File: src/rtl/bsg_dmc_ui_mport_arbiter.sv
// N-port round-robin front end for the DMC UI.
// Commands are arbitrated round-robin. A granted write owns the write-data
// channel until its burst completes. Read data is steered back to the issuing
// port using an in-order FIFO of port IDs.
module bsg_dmc_ui_mport_arbiter #(
    parameter int num_ports_p     = 4,
    parameter int ui_addr_width_p = 28,
    parameter int ui_data_width_p = 64,
    parameter int ui_burst_len_p  = 2,
    parameter int rd_tag_els_p    = 8,
    localparam int mask_w_lp   = ui_data_width_p / 8,
    localparam int lg_ports_lp = (num_ports_p > 1) ? $clog2(num_ports_p) : 1,
    localparam int cnt_w_lp    = $clog2(rd_tag_els_p + 1),
    localparam int lg_els_lp   = (rd_tag_els_p > 1) ? $clog2(rd_tag_els_p) : 1,
    localparam int beat_w_lp   = (ui_burst_len_p > 1) ? $clog2(ui_burst_len_p) : 1
) (
    input  logic                                    ui_clk_i,
    input  logic                                    ui_reset_n_i,
    input  logic                                    test_mode_i,
    input  logic [num_ports_p*ui_addr_width_p-1:0]  p_app_addr_i,
    input  logic [num_ports_p*3-1:0]                p_app_cmd_i,
    input  logic [num_ports_p-1:0]                  p_app_en_i,
    output logic [num_ports_p-1:0]                  p_app_rdy_o,
    input  logic [num_ports_p-1:0]                  p_app_wdf_wren_i,
    input  logic [num_ports_p*ui_data_width_p-1:0]  p_app_wdf_data_i,
    input  logic [num_ports_p*mask_w_lp-1:0]        p_app_wdf_mask_i,
    input  logic [num_ports_p-1:0]                  p_app_wdf_end_i,
    output logic [num_ports_p-1:0]                  p_app_wdf_rdy_o,
    output logic [num_ports_p-1:0]                  p_app_rd_data_valid_o,
    output logic [ui_data_width_p-1:0]              p_app_rd_data_o,
    output logic [num_ports_p-1:0]                  p_app_rd_data_end_o,
    output logic [ui_addr_width_p-1:0]              app_addr_o,
    output logic [2:0]                              app_cmd_o,
    output logic                                    app_en_o,
    input  logic                                    app_rdy_i,
    output logic                                    app_wdf_wren_o,
    output logic [ui_data_width_p-1:0]              app_wdf_data_o,
    output logic [mask_w_lp-1:0]                    app_wdf_mask_o,
    output logic                                    app_wdf_end_o,
    input  logic                                    app_wdf_rdy_i,
    input  logic                                    app_rd_data_valid_i,
    input  logic [ui_data_width_p-1:0]              app_rd_data_i,
    input  logic                                    app_rd_data_end_i,
    output logic [cnt_w_lp-1:0]                     rd_outstanding_o,
    output logic                                    error_o
);

    typedef enum logic {E_CMD, E_WDATA} state_e;

    state_e                 r_state;
    logic [lg_ports_lp-1:0] r_ptr;
    logic [lg_ports_lp-1:0] r_owner;
    logic [beat_w_lp-1:0]   r_beat;
    logic [lg_ports_lp-1:0] r_fifo [rd_tag_els_p];
    logic [lg_els_lp-1:0]   r_wr_ptr;
    logic [lg_els_lp-1:0]   r_rd_ptr;
    logic [cnt_w_lp-1:0]    r_cnt;
    logic                   r_error;

    // Per-port views of the flat port buses.
    logic [num_ports_p-1:0][ui_addr_width_p-1:0] w_addr;
    logic [num_ports_p-1:0][2:0]                 w_cmd;
    logic [num_ports_p-1:0][ui_data_width_p-1:0] w_wdata;
    logic [num_ports_p-1:0][mask_w_lp-1:0]       w_wmask;
    assign w_addr  = p_app_addr_i;
    assign w_cmd   = p_app_cmd_i;
    assign w_wdata = p_app_wdf_data_i;
    assign w_wmask = p_app_wdf_mask_i;

    logic [num_ports_p-1:0] w_elig;
    logic                   w_gnt_v;
    logic [lg_ports_lp-1:0] w_gnt, w_j, w_ptr_nxt, w_head;
    logic [2:0]             w_gcmd;
    logic w_empty, w_full, w_pop, w_blk, w_en, w_cmd_hs, w_push;
    logic w_in_wr, w_own_wren, w_beat_hs, w_last, w_wr_err, w_rd_v, w_rd_orphan;

    // Test mode leaves only the trace-replay port (port 0) eligible.
    always_comb begin
        w_elig = p_app_en_i;
        if (test_mode_i) begin
            w_elig    = '0;
            w_elig[0] = p_app_en_i[0];
        end
    end

    // Round-robin search starting at the pointer; lowest offset wins.
    always_comb begin
        w_gnt_v = 1'b0;
        w_gnt   = '0;
        w_j     = '0;
        for (int k = num_ports_p - 1; k >= 0; k--) begin
            w_j = lg_ports_lp'((int'(r_ptr) + k) % num_ports_p);
            if (w_elig[w_j]) begin
                w_gnt_v = 1'b1;
                w_gnt   = w_j;
            end
        end
    end

    assign w_gcmd    = w_cmd[w_gnt];
    assign w_ptr_nxt = (w_gnt == lg_ports_lp'(num_ports_p - 1)) ? '0 : w_gnt + lg_ports_lp'(1);
    assign w_head    = r_fifo[r_rd_ptr];

    assign w_empty   = (r_cnt == '0);
    assign w_full    = (r_cnt == cnt_w_lp'(rd_tag_els_p));
    assign w_pop     = app_rd_data_valid_i & app_rd_data_end_i & ~w_empty;
    // A read cannot issue into a full tag FIFO unless a slot frees this cycle.
    assign w_blk     = (w_gcmd == 3'd1) & w_full & ~w_pop;
    assign w_en      = ui_reset_n_i & (r_state == E_CMD) & w_gnt_v & ~w_blk;
    assign w_cmd_hs  = w_en & app_rdy_i;
    assign w_push    = w_cmd_hs & (w_gcmd == 3'd1);

    assign w_in_wr    = ui_reset_n_i & (r_state == E_WDATA);
    assign w_own_wren = p_app_wdf_wren_i[r_owner];
    assign w_beat_hs  = w_in_wr & w_own_wren & app_wdf_rdy_i;
    assign w_last     = (r_beat == beat_w_lp'(ui_burst_len_p - 1));
    // wdf_end must coincide exactly with the counted last beat.
    assign w_wr_err   = w_beat_hs & (w_last ^ p_app_wdf_end_i[r_owner]);

    assign w_rd_v      = ui_reset_n_i & app_rd_data_valid_i & ~w_empty;
    assign w_rd_orphan = app_rd_data_valid_i & w_empty;

    // Command path: only the granted port sees its ready.
    always_comb begin
        p_app_rdy_o = '0;
        if (w_en) p_app_rdy_o[w_gnt] = app_rdy_i;
    end

    assign app_en_o   = w_en;
    assign app_addr_o = w_en ? w_addr[w_gnt] : '0;
    assign app_cmd_o  = w_en ? w_gcmd : 3'd0;

    // Write-data path: the burst owner is connected straight through.
    always_comb begin
        p_app_wdf_rdy_o = '0;
        if (w_in_wr) p_app_wdf_rdy_o[r_owner] = app_wdf_rdy_i;
    end

    assign app_wdf_wren_o = w_in_wr & w_own_wren;
    assign app_wdf_data_o = w_in_wr ? w_wdata[r_owner] : '0;
    assign app_wdf_mask_o = w_in_wr ? w_wmask[r_owner] : '0;
    assign app_wdf_end_o  = w_in_wr & p_app_wdf_end_i[r_owner];

    // Read return steered to the port at the FIFO head, zero latency.
    always_comb begin
        p_app_rd_data_valid_o = '0;
        p_app_rd_data_end_o   = '0;
        if (w_rd_v) begin
            p_app_rd_data_valid_o[w_head] = 1'b1;
            p_app_rd_data_end_o[w_head]   = app_rd_data_end_i;
        end
    end

    assign p_app_rd_data_o  = ui_reset_n_i ? app_rd_data_i : '0;
    assign rd_outstanding_o = ui_reset_n_i ? r_cnt : '0;
    assign error_o          = ui_reset_n_i & r_error;

    // Command/write-burst sequencing and round-robin pointer.
    always_ff @(posedge ui_clk_i) begin
        if (!ui_reset_n_i) begin
            r_state <= E_CMD;
            r_ptr   <= '0;
            r_owner <= '0;
            r_beat  <= '0;
        end else if (r_state == E_CMD) begin
            if (w_cmd_hs) begin
                r_ptr <= w_ptr_nxt;
                if (w_gcmd == 3'd0) begin
                    r_owner <= w_gnt;
                    r_beat  <= '0;
                    r_state <= E_WDATA;
                end
            end
        end else if (w_beat_hs) begin
            if (w_last) r_state <= E_CMD;
            else        r_beat  <= r_beat + beat_w_lp'(1);
        end
    end

    // Tag FIFO pointers, occupancy and the sticky protocol error.
    always_ff @(posedge ui_clk_i) begin
        if (!ui_reset_n_i) begin
            r_wr_ptr <= '0;
            r_rd_ptr <= '0;
            r_cnt    <= '0;
            r_error  <= 1'b0;
        end else begin
            if (w_push)
                r_wr_ptr <= (r_wr_ptr == lg_els_lp'(rd_tag_els_p - 1)) ? '0 : r_wr_ptr + lg_els_lp'(1);
            if (w_pop)
                r_rd_ptr <= (r_rd_ptr == lg_els_lp'(rd_tag_els_p - 1)) ? '0 : r_rd_ptr + lg_els_lp'(1);
            r_cnt <= r_cnt + cnt_w_lp'(w_push) - cnt_w_lp'(w_pop);
            if (w_wr_err | w_rd_orphan) r_error <= 1'b1;
        end
    end

    // Tag FIFO storage; contents are meaningless while empty, so no reset.
    always_ff @(posedge ui_clk_i) begin
        if (w_push) r_fifo[r_wr_ptr] <= w_gnt;
    end

endmodule

File: config.mk
export PLATFORM = ihp-sg13g2
export DESIGN_NAME = bsg_dmc_ui_mport_arbiter
export DESIGN_NICKNAME = d
export VERILOG_FILES = /design/src/rtl/bsg_dmc_ui_mport_arbiter.sv
export SDC_FILE = /design/constraint.sdc
export NUM_CORES = 1
export LEC_CHECK = 0
export CORE_AREA = 18 18 215 218
export DETAILED_ROUTE_END_ITERATION = 7
export DIE_AREA = 0 0 233 236
export DONT_BUFFER_PORTS = 1
export HOLD_SLACK_MARGIN = 0.15
export PLACE_DENSITY = 0.34
export SYNTH_ARGS = -nofsm -noshare
export SYNTH_HDL_FRONTEND = slang
export SYNTH_SLANG_ARGS = --single-unit
File: constraint.sdc
create_clock -name ui_clk_i -period 5.8 [get_ports ui_clk_i]
set_input_delay 0.58 -clock ui_clk_i [delete_from_list [all_inputs] [get_ports ui_clk_i]]
set_output_delay 0.58 -clock ui_clk_i [all_outputs]
set_load 0.005 [all_outputs]
==> results of run 1 <==
## metrics by stage
step	setup slack [ps]	hold WS, ps
2_1_floorplan	3270	262
3_3_place_gp	2640	298
3_5_place_dp	2550	306
4_1_cts	2550	314
6_report	2580	308
5_1_grt	2400	328
## logic make-up (layout without fill, tap and decap cells)
| family | Yosys count | after routing | synth area share |
|---|---|---|---|
| other | 1 | 36 | 0.000759 |
| AOI/OAI and AO/OA | 20 | 20 | 0.0216 |
| xor gates and xnor gates | 7 | 7 | 0.0106 |
| buffers and inverters | 73 | 80 | 0.0592 |
| and+or+nand+nor | 259 | 259 | 0.242 |
| DFF | 36 | 36 | 0.184 |
| muxes | 134 | 134 | 0.482 |
## worst register-to-register path, stage delays in order, from the launching register on
cell      delay (ps)
dfrbpq_1         240
mux2_1           190
a221oi_1         200
a21o_1           230
buf_1            210
mux4_1           320
nor4_2           340
and2_1           240
nand3_1          210
mux2_1           180
## synth_stat cells (2+ instances only)
cell      number
a21o_1         2
a21oi_1        8
a221oi_1       2
and2_1        76
buf_1         53
buf_2          2
buf_8          3
dfrbpq_1      36
inv_1         13
mux2_1        25
mux4_1       109
nand2_1        9
nand2b_1       6
nand3_1        8
nand4_1        2
nor2_1        29
nor2b_1      108
nor3_1        13
nor4_1         2
o21ai_1        6
or2_1          2
xnor2_1        3
xor2_1         4
## area by class of cell
class,instances,share of cell area
Clock inverter,4,0.00219
Sequential cell,36,0.177
Tie cell,36,0.0263
Multi-Input combinational cell,420,0.726
Clock buffer,9,0.0213
Timing Repair Buffer,53,0.0387
Inverter,14,0.00784
## registers in the layout (all words and copies together), names as in the netlist, named ones only
name and flops:
r_state 1, r_error 1, r_cnt 4, r_rd_ptr 3, r_ptr 2, r_wr_ptr 3
r_fifo 16, r_beat 1, r_owner 2
## path summary, 6_finish.rpt
check                                         endpoint  depth (start not counted)             startpoint  slack [ps]
worst max-delay path                     app_addr_o[7]                         11          p_app_en_i[2]        2580
worst min-delay path              r_error$_SDFFE_PN0P_                          2   r_error$_SDFFE_PN0P_         310
worst max register to register  r_fifo[3][0]$_DFFE_PP_                          9  r_ptr[0]$_SDFFE_PN0P_        3330
worst min register to register    r_error$_SDFFE_PN0P_                          2   r_error$_SDFFE_PN0P_         310
## report_power, final
| group | switching, uW | internal [uW] |
|---|---|---|
| registers | 4.85 | 348 |
| logic | 69.1 | 102 |
| clock network | 72.4 | 116 |
| total | 146 | 565 |
## layer usage
layer   global-route usage  vias up
Metal1                   -     2128
Metal2               0.227     2325
Metal3               0.154      153
Metal4             0.00483       10
Metal5             0.00176        -
==> flow_summary.ini, run 1 <==
[global_route]
grt_pass1_vias = 4734
grt.overflow.total = 0
antenna_found_initial = 0
grtUsageTotal = 0.0949
grt_max_degree = 77
grt_pass1_wl_mm = 54.8

[timing]
drv_fanout = 0
finalCritPeriodShare = 0.555
finalSetupTns_ps = 0
finalCriticalPeriod_ps = 3220
setup_viol = 0
finClkSkew_ps = 3.86
hold_violations = 0
slew_violations = 0
max_freq_ghz = 0.311
max_slew_margin = 0.792
rsz0062_at_grt = false
tightest_slew_ps = 522

[worst_setup_path]
critical_path_buf_inv_count = 4
path_cells = mux2_1 -> a221oi_1 -> a21o_1 -> buf_1 -> mux4_1 -> or3_1 -> o21ai_1 -> buf_1 -> buf_1 -> buf_1 -> nor2b_1
crit_type = in2out
critical-path-top-delay-family = buffers and inverters
required_ps = 5220
cp-start-kind = input pin
critPathMaxFanout = 8
endpoint_kind = output pin
cpMaxStageDelayCell = mux4_1
cp_common_cell = buf_1
slowest_delay_ps = 320
arrival_ps = 2640

[power]
ir_drop_uv = 777
p_leak_uw = 1.83
power_density_nw_per_um2 = 71.7
power.total_uw = 713

[cells_and_area]
final_cells = 572
layout_common_cells = mux4_1 (109), nor2b_1 (108), and2_1 (76)
seqCellArea_um2 = 1760
final_common_cell = mux4_1
num_antenna_cells = 0
area_growth_pct = 4.02
final_core_util = 0.258
drive_above_1_share = 0.0227
num-fill-cells = 2625
fin_nets = 1065
multi_input_area_um2 = 7220
stdcell_area_um2 = 9950

[status]
status = finished, final reports clean

[floorplanning]
n_tap_cell = 0
start_util = 0.248
die_x_um = 233
pin_count = 686
core_region_area_um2 = 38600
rows = 52
die_h_um = 236
dieArea_um2 = 55000

[route]
drtIter0Drc = 407
wl_metal2_mm = 20.3
drc_errors = 0
vias = 4616
antenna_left = 0
metal4_length_mm = 1.50
routed_wl_mm = 41.8
routed.top_layer = Metal5
routed_via_density = 8.07
dr_wl_metal3_mm = 19.8
detail_route.first_pass.iterations = 4
wl_per_cell_um = 73.1

[synthesis]
yosysSeqAreaShare = 0.184
ys.flop_type = dfrbpq_1
yosysTopAreaCellShare = 0.434
syn_area_um2 = 9560
ys_ff_latch = 36
synth_cell_types = 32
yosys.area.top_type = mux4_1
avgSynthCellArea_um2 = 18.0
synthTopCellsByArea = mux4_1 (43%), dfrbpq_1 (18%), nor2b_1 (10%)
syn_inst = 530
ys_warn_count = 1

[clock_network]
numCtsBuffers = 9
htree_levels = 3
cts_resized = 0
cts.clk_slew.worst_paths_ps = 30
postCtsSetupRepairBufs = 0
cts_tree = done
clock-root-buffer = buf_8
cts.sinks = 36
cts_buffer_depth = 2
insertion_delay_ps = 170
ctsHoldBuffers = 0

[place]
placed_cell_area_um2 = 9710
port_buffers = 0
dpl.cell_count = 559
globalplace.congestion = 0.778
place_hpwl_mm = 38.8

[min_path]
hold_class = reg2reg

[flow_run]
drv_cap = 0
Power figures use the tool's default switching activity.
==> inputs of run 2 (changes only) <==
Settings changed: CORE_AREA 18 18 215 218 to 18 18 217 220, DIE_AREA 0 0 233 236 to 0 0 235 238.
Clock period 5.8 ns to 3.1 ns, I/O delays scaled along.
==> run 2 against run 1 <==
Sequential cell count did not move. Final cell count rose by 0.35%. Non-clock buffer count rose by 2. Critical path depth fell by 2. Global-route usage fell by 0.26 points. Largest cell class unchanged.
==> flow_summary.ini, run 2 (synthesized netlist as in run 1, its figures left out) <==
[global_route]
grt.overflow.total = 0
grt_pass1_wl_mm = 54.9
antenna_found_initial = 0
grtUsageTotal = 0.0923
grt_pass1_vias = 4815
grt_max_degree = 77

[worst_setup_path]
path_cells = mux2_1 -> a221oi_1 -> a21o_1 -> mux4_1 -> or3_1 -> o21ai_1 -> buf_1 -> buf_1 -> nor2b_1
cp.depth = 9
critical-path-top-delay-family = compound AO/OA/AOI/OAI gates
cpMaxStageDelayCell = mux4_1
r2r_cells = 8
arrival_ps = 2320
endpoint = app_addr_o[8]
slowest_delay_ps = 340
reg2reg_from = r_ptr[0]$_SDFFE_PN0P_
crit_start = r_ptr[0]$_SDFFE_PN0P_
cp-start-kind = flop
crit_type = reg2out
critPathMaxFanout = 8
required_ps = 2790
cp_common_cell = buf_1
regToRegSetupSlack_ps = 790
critical_path_buf_inv_count = 2
timing.rr.end = r_fifo[1][0]$_DFFE_PP_
endpoint_kind = output pin

[place]
globalplace.congestion = 0.746
placed_cell_area_um2 = 9730
port_buffers = 0
place_hpwl_mm = 38.8
pre_cts_ws_ps = 636
dpl.cell_count = 561

[clock_network]
numCtsBuffers = 9
htree_levels = 3
insertion_delay_ps = 170
cts.clk_slew.worst_paths_ps = 30
cts_tree = done
cts_buffer_depth = 2
cts.sinks = 36
ctsHoldBuffers = 0
cts_resized = 0
clock-root-buffer = buf_8
postCtsSetupRepairBufs = 0

[power]
p_int_uw = 1060
p_switching_uw = 269
clockPowerShare = 0.264
p_seq_frac = 0.497
power_density_nw_per_um2 = 133
swShare = 0.202
power.total_uw = 1330
p_comb_frac = 0.239
ir_drop_uv = 2300
p_leak_uw = 1.91

[cells_and_area]
fin_nets = 1067
final_common_cell = mux4_1
num_antenna_cells = 0
drive_above_1_share = 0.0261
multi_input_area_um2 = 7220
top_regs = r_fifo x16, r_cnt x4
regMostFlops = r_fifo
seqCellArea_um2 = 1760
stdcell_area_um2 = 9960
layout_common_cells = mux4_1 (109), nor2b_1 (108), and2_1 (76)
num-fill-cells = 2718
largest_register_ffs = 16
area_growth_pct = 4.21
final_cells = 574

[floorplanning]
core_region_area_um2 = 39800
die_h_um = 238
rows = 53
n_tap_cell = 0
start_util = 0.240
dieArea_um2 = 55900
pin_count = 686
die_x_um = 235

[route]
routed_wl_mm = 42.2
drc_errors = 0
antenna_left = 0
detail_route.first_pass.iterations = 5
wl_metal2_mm = 20.5
routed_via_density = 8.25
drtIter0Drc = 307
vias = 4733
dr_wl_metal3_mm = 20.1
metal4_length_mm = 1.52
wl_per_cell_um = 73.6

[timing]
max_slew_margin = 0.786
setup_viol = 0
finClkSkew_ps = 2.72
hold_violations = 0
rsz0062_at_grt = false
drv_fanout = 0
finalSetupTns_ps = 0
slew_violations = 0
finalCriticalPeriod_ps = 2630
finalCritPeriodShare = 0.850
fin_ws_ps = 465
tightest_slew_ps = 538
max_freq_ghz = 0.380

[min_path]
hold_class = in2reg

[flow_run]
drv_cap = 0

[status]
status = finished, final reports clean
[run 2: cell types whose count changed in the layout (fill, tap and decap cells not counted)]
cell   previous run  this run
buf_2             0         2
[run 2: worst min-delay path by stage]
| stage | startpoint | end | slack, ps | cells after the start |
|---|---|---|---|---|
| after global routing | ui_reset_n_i | r_beat$_SDFFE_PN0P_ | 260 | 2 |
| after detailed placement | r_fifo[6][1]$_DFFE_PP_ | r_fifo[6][1]$_DFFE_PP_ | 290 | 2 |
| after floorplan | r_fifo[6][1]$_DFFE_PP_ | r_fifo[6][1]$_DFFE_PP_ | 260 | 2 |
| after CTS | ui_reset_n_i | r_beat$_SDFFE_PN0P_ | 240 | 2 |
| after global placement | r_fifo[6][1]$_DFFE_PP_ | r_fifo[6][1]$_DFFE_PP_ | 290 | 2 |
| final | ui_reset_n_i | r_ptr[0]$_SDFFE_PN0P_ | 230 | 1 |
[run 2: cell type report]
type | instances | share of cell area
inverter | 14 | 0.00783
timing repair buffer | 55 | 0.0404
clock buffer | 9 | 0.0213
multi-input combinational | 420 | 0.725
clock inverter | 4 | 0.00218
tie | 36 | 0.0262
sequential | 36 | 0.177
[run 2: metal layers]
layer   global-route usage  share of wire
Metal2               0.217           0.48
Metal3               0.151           0.48
Metal4             0.00610          0.036
Metal5             0.00106         0.0035
[run 2: per-stage QoR]
stage               hold slack, ps   util
detailed placement             295  0.244
finish                         231  0.250
global route                   260  0.250
global placement               290  0.244
CTS                            241  0.250
floorplan                      262      -
[run 2: power by group through the flow]
stage / sequential [uW] / clock [uW] / combinational, uW
floorplan: 661 / 0 / 278
global placement: 665 / 0 / 320
detailed placement: 665 / 0 / 320
CTS: 660 / 360 / 321
global route: 661 / 377 / 342
finish: 660 / 351 / 318
==> inputs of run 3 (changes only) <==
Settings changed: ABC_AREA from default to 1, CORE_AREA 18 18 217 220 to 18 18 218 221, DIE_AREA 0 0 235 238 to 0 0 236 239, PLACE_DENSITY 0.34 to 0.32.
Clock period 3.1 ns to 2.3 ns, I/O delays scaled along.
==> run 3 against run 2 <==
Sequential share of layout area increased by 0.47 points. First-iteration DRC count increased by 56%. Critical path depth increased by 12. Synthesized cell count increased by 56%. Clock-buffer cell count unchanged. Area after synthesis decreased by 9.5%.
==> flow_summary.ini, run 3 <==
[cells_and_area]
drive_above_1_share = 0.0890
num_antenna_cells = 0
area_growth_pct = 12.2
final_core_util = 0.243
regMostFlops = r_fifo
num-fill-cells = 2893
largest_register_ffs = 16
top_regs = r_fifo x16, r_cnt x4
fin_nets = 1426
layout_common_cells = a22oi_1 (205), nand2_1 (130), inv_1 (111)
final_cells = 933
final_common_cell = a22oi_1
stdcell_area_um2 = 9710

[route]
vias = 6653
routed_wl_mm = 44.8
wl_per_cell_um = 48.0
detail_route.first_pass.iterations = 5
antenna_left = 0
routed_via_density = 7.13
drtIter0Drc = 478
drc_errors = 0

[timing]
hold_violations = 0
slew_violations = 0
setup_viol = 0
tightest_slew_ps = 392
finalCritPeriodShare = 0.932
max_slew_margin = 0.844
max_freq_ghz = 0.466
finalCriticalPeriod_ps = 2140
fin_ws_ps = 155
finClkSkew_ps = 3.42
rsz0062_at_grt = true
drv_fanout = 0

[worst_setup_path]
r2r_cells = 21
timing.rr.end = r_cnt[3]$_SDFF_PN0_
critical_path_buf_inv_count = 3
endpoint_kind = flop
arrival_ps = 2200
crit_type = reg2reg
reg2reg_from = r_ptr[0]$_SDFFE_PN0P_
critPathMaxFanout = 7
critical-path-top-delay-family = simple AND/OR/NAND/NOR gates
slowest_delay_ps = 250
regToRegSetupSlack_ps = 160
path_cells = inv_8 -> nor3_2 -> nor2b_2 -> nand2_2 -> nand3_1 -> nand3_1 -> nand2_2 -> buf_2 -> nand3_1 -> nand2_2 -> nor2_2 -> nand2_2 -> nor2b_2 -> nand4_1 -> buf_4 -> xnor2_1 -> nor2b_2 -> nand3_1 -> nand2_1 -> nand2_1 -> nor2b_2
cpMaxStageDelayCell = dfrbpq_2
required_ps = 2360
cp-start-kind = flop
cp.depth = 21

[floorplanning]
pin_count = 686
n_tap_cell = 0
start_util = 0.216
core_region_area_um2 = 40000
die_h_um = 239
rows = 53
die_x_um = 236
dieArea_um2 = 56400

[power]
power_density_nw_per_um2 = 276
p_comb_frac = 0.455
p_leak_uw = 1.91
swShare = 0.375
ir_drop_uv = 3770
p_int_uw = 1670
power.total_uw = 2680
p_seq_frac = 0.367
p_switching_uw = 1010
clockPowerShare = 0.178

[synthesis]
ys.flop_type = dfrbpq_1
avgSynthCellArea_um2 = 10.5
yosysTopAreaCellShare = 0.257
synthTopCellsByArea = a22oi_1 (26%), dfrbpq_1 (20%), a21oi_1 (12%)
yosys.area.top_type = a22oi_1
syn_area_um2 = 8660
yosysMostFrequentCell = a22oi_1
yosysSeqAreaShare = 0.204
ys_ff_latch = 36
syn_inst = 828
ys_top_cells_by_count = a22oi_1 (205), nand2_1 (133), a21oi_1 (116), inv_1 (109), buf_1 (65)
ys_warn_count = 1
synth_cell_types = 28

[place]
dpl.cell_count = 898
placed_cell_area_um2 = 9160
port_buffers = 0
globalplace.congestion = 0.701
pre_cts_ws_ps = 15.9
place_hpwl_mm = 39.9

[global_route]
antenna_found_initial = 0
grt_max_degree = 80
grtUsageTotal = 0.0950
grt_pass1_wl_mm = 58.8
grt_pass1_vias = 6249
grt.overflow.total = 0

[min_path]
min_path_cells = 2
hold_class = in2reg
holdPathEnd = r_cnt[1]$_SDFF_PN0_
min_from = ui_reset_n_i

[clock_network]
insertion_delay_ps = 170
cts.sinks = 36
numCtsBuffers = 9
cts_tree = done
htree_levels = 3
cts_buffer_depth = 2
clock-root-buffer = buf_8
cts.clk_slew.worst_paths_ps = 30

[flow_run]
drv_cap = 0

[status]
status = finished, final reports clean
-- run 3: cell count changes after synthesis, sizes merged, moves of 72 or more --
cell   change
inv       +99
a22oi    +204
nor2b     -92
a21oi    +109
and2      -72
nand2    +131
mux4     -109
-- run 3: repair_timing --
item	CTS	global route
hold buffers	0	0
resized for setup	7	29
pin swaps	1	10
endpoints found under the setup margin	34	59
setup buffers	2	20
-- run 3: worst max path at each step --
stage                     endpoint                  start  slack, ps
2_1_floorplan  r_cnt[3]$_SDFF_PN0_  r_ptr[0]$_SDFFE_PN0P_        360
3_3_place_gp   r_cnt[3]$_SDFF_PN0_  r_ptr[0]$_SDFFE_PN0P_         30
3_5_place_dp   r_cnt[3]$_SDFF_PN0_  r_ptr[0]$_SDFFE_PN0P_         20
4_1_cts             p_app_rdy_o[1]  r_ptr[0]$_SDFFE_PN0P_          3
5_1_grt        r_cnt[3]$_SDFF_PN0_  r_ptr[0]$_SDFFE_PN0P_        -70
6_report       r_cnt[3]$_SDFF_PN0_  r_ptr[0]$_SDFFE_PN0P_        160
-- run 3: worst reg2reg max path, delay by kind of cell (launching register included) --
family,cells,stage delay (ps)
flops,1,250
buf+inv,3,290
xor+xnor,1,120
simple gates,17,1400
-- run 3: power groups by stage --
stage	combinational, uW	sequential (uW)	clock [uW]
final	1220	984	476
after CTS	1180	986	495
after detailed placement	1160	993	0
after floorplan	837	975	0
after global routing	1370	992	522
after global placement	1180	994	0
-- run 3: logic make-up after synthesis --
logic type	count (synthesis)	share of synthesized area
buf+inv	182	0.138
other cells	1	0.000839
simple gates	250	0.233
compound gates	353	0.414
xor+xnor	6	0.0101
flops	36	0.204
-- run 3: final cells by class --
class,instances,area (um2),share of cell area
multi-input combinational,609,5770,0.594
sequential,36,1770,0.182
timing repair buffer,126,1040,0.107
inverter,113,648,0.0667
tie,36,261,0.0269
clock buffer,9,212,0.0219
clock inverter,4,21.8,0.00224
-- run 3: metrics by stage --
stage,setup TNS [ps],hold slack [ps]
final,0,167
after global routing,-405,218
after CTS,0,189
after detailed placement,0,278
after global placement,0,280
after floorplan,0,257
-- run 3: per-layer routing --
metal	GRT usage	wire (um)
Metal4	0.00658	2650
Metal3	0.148	20600
Metal2	0.234	21400
Metal5	0.000495	98
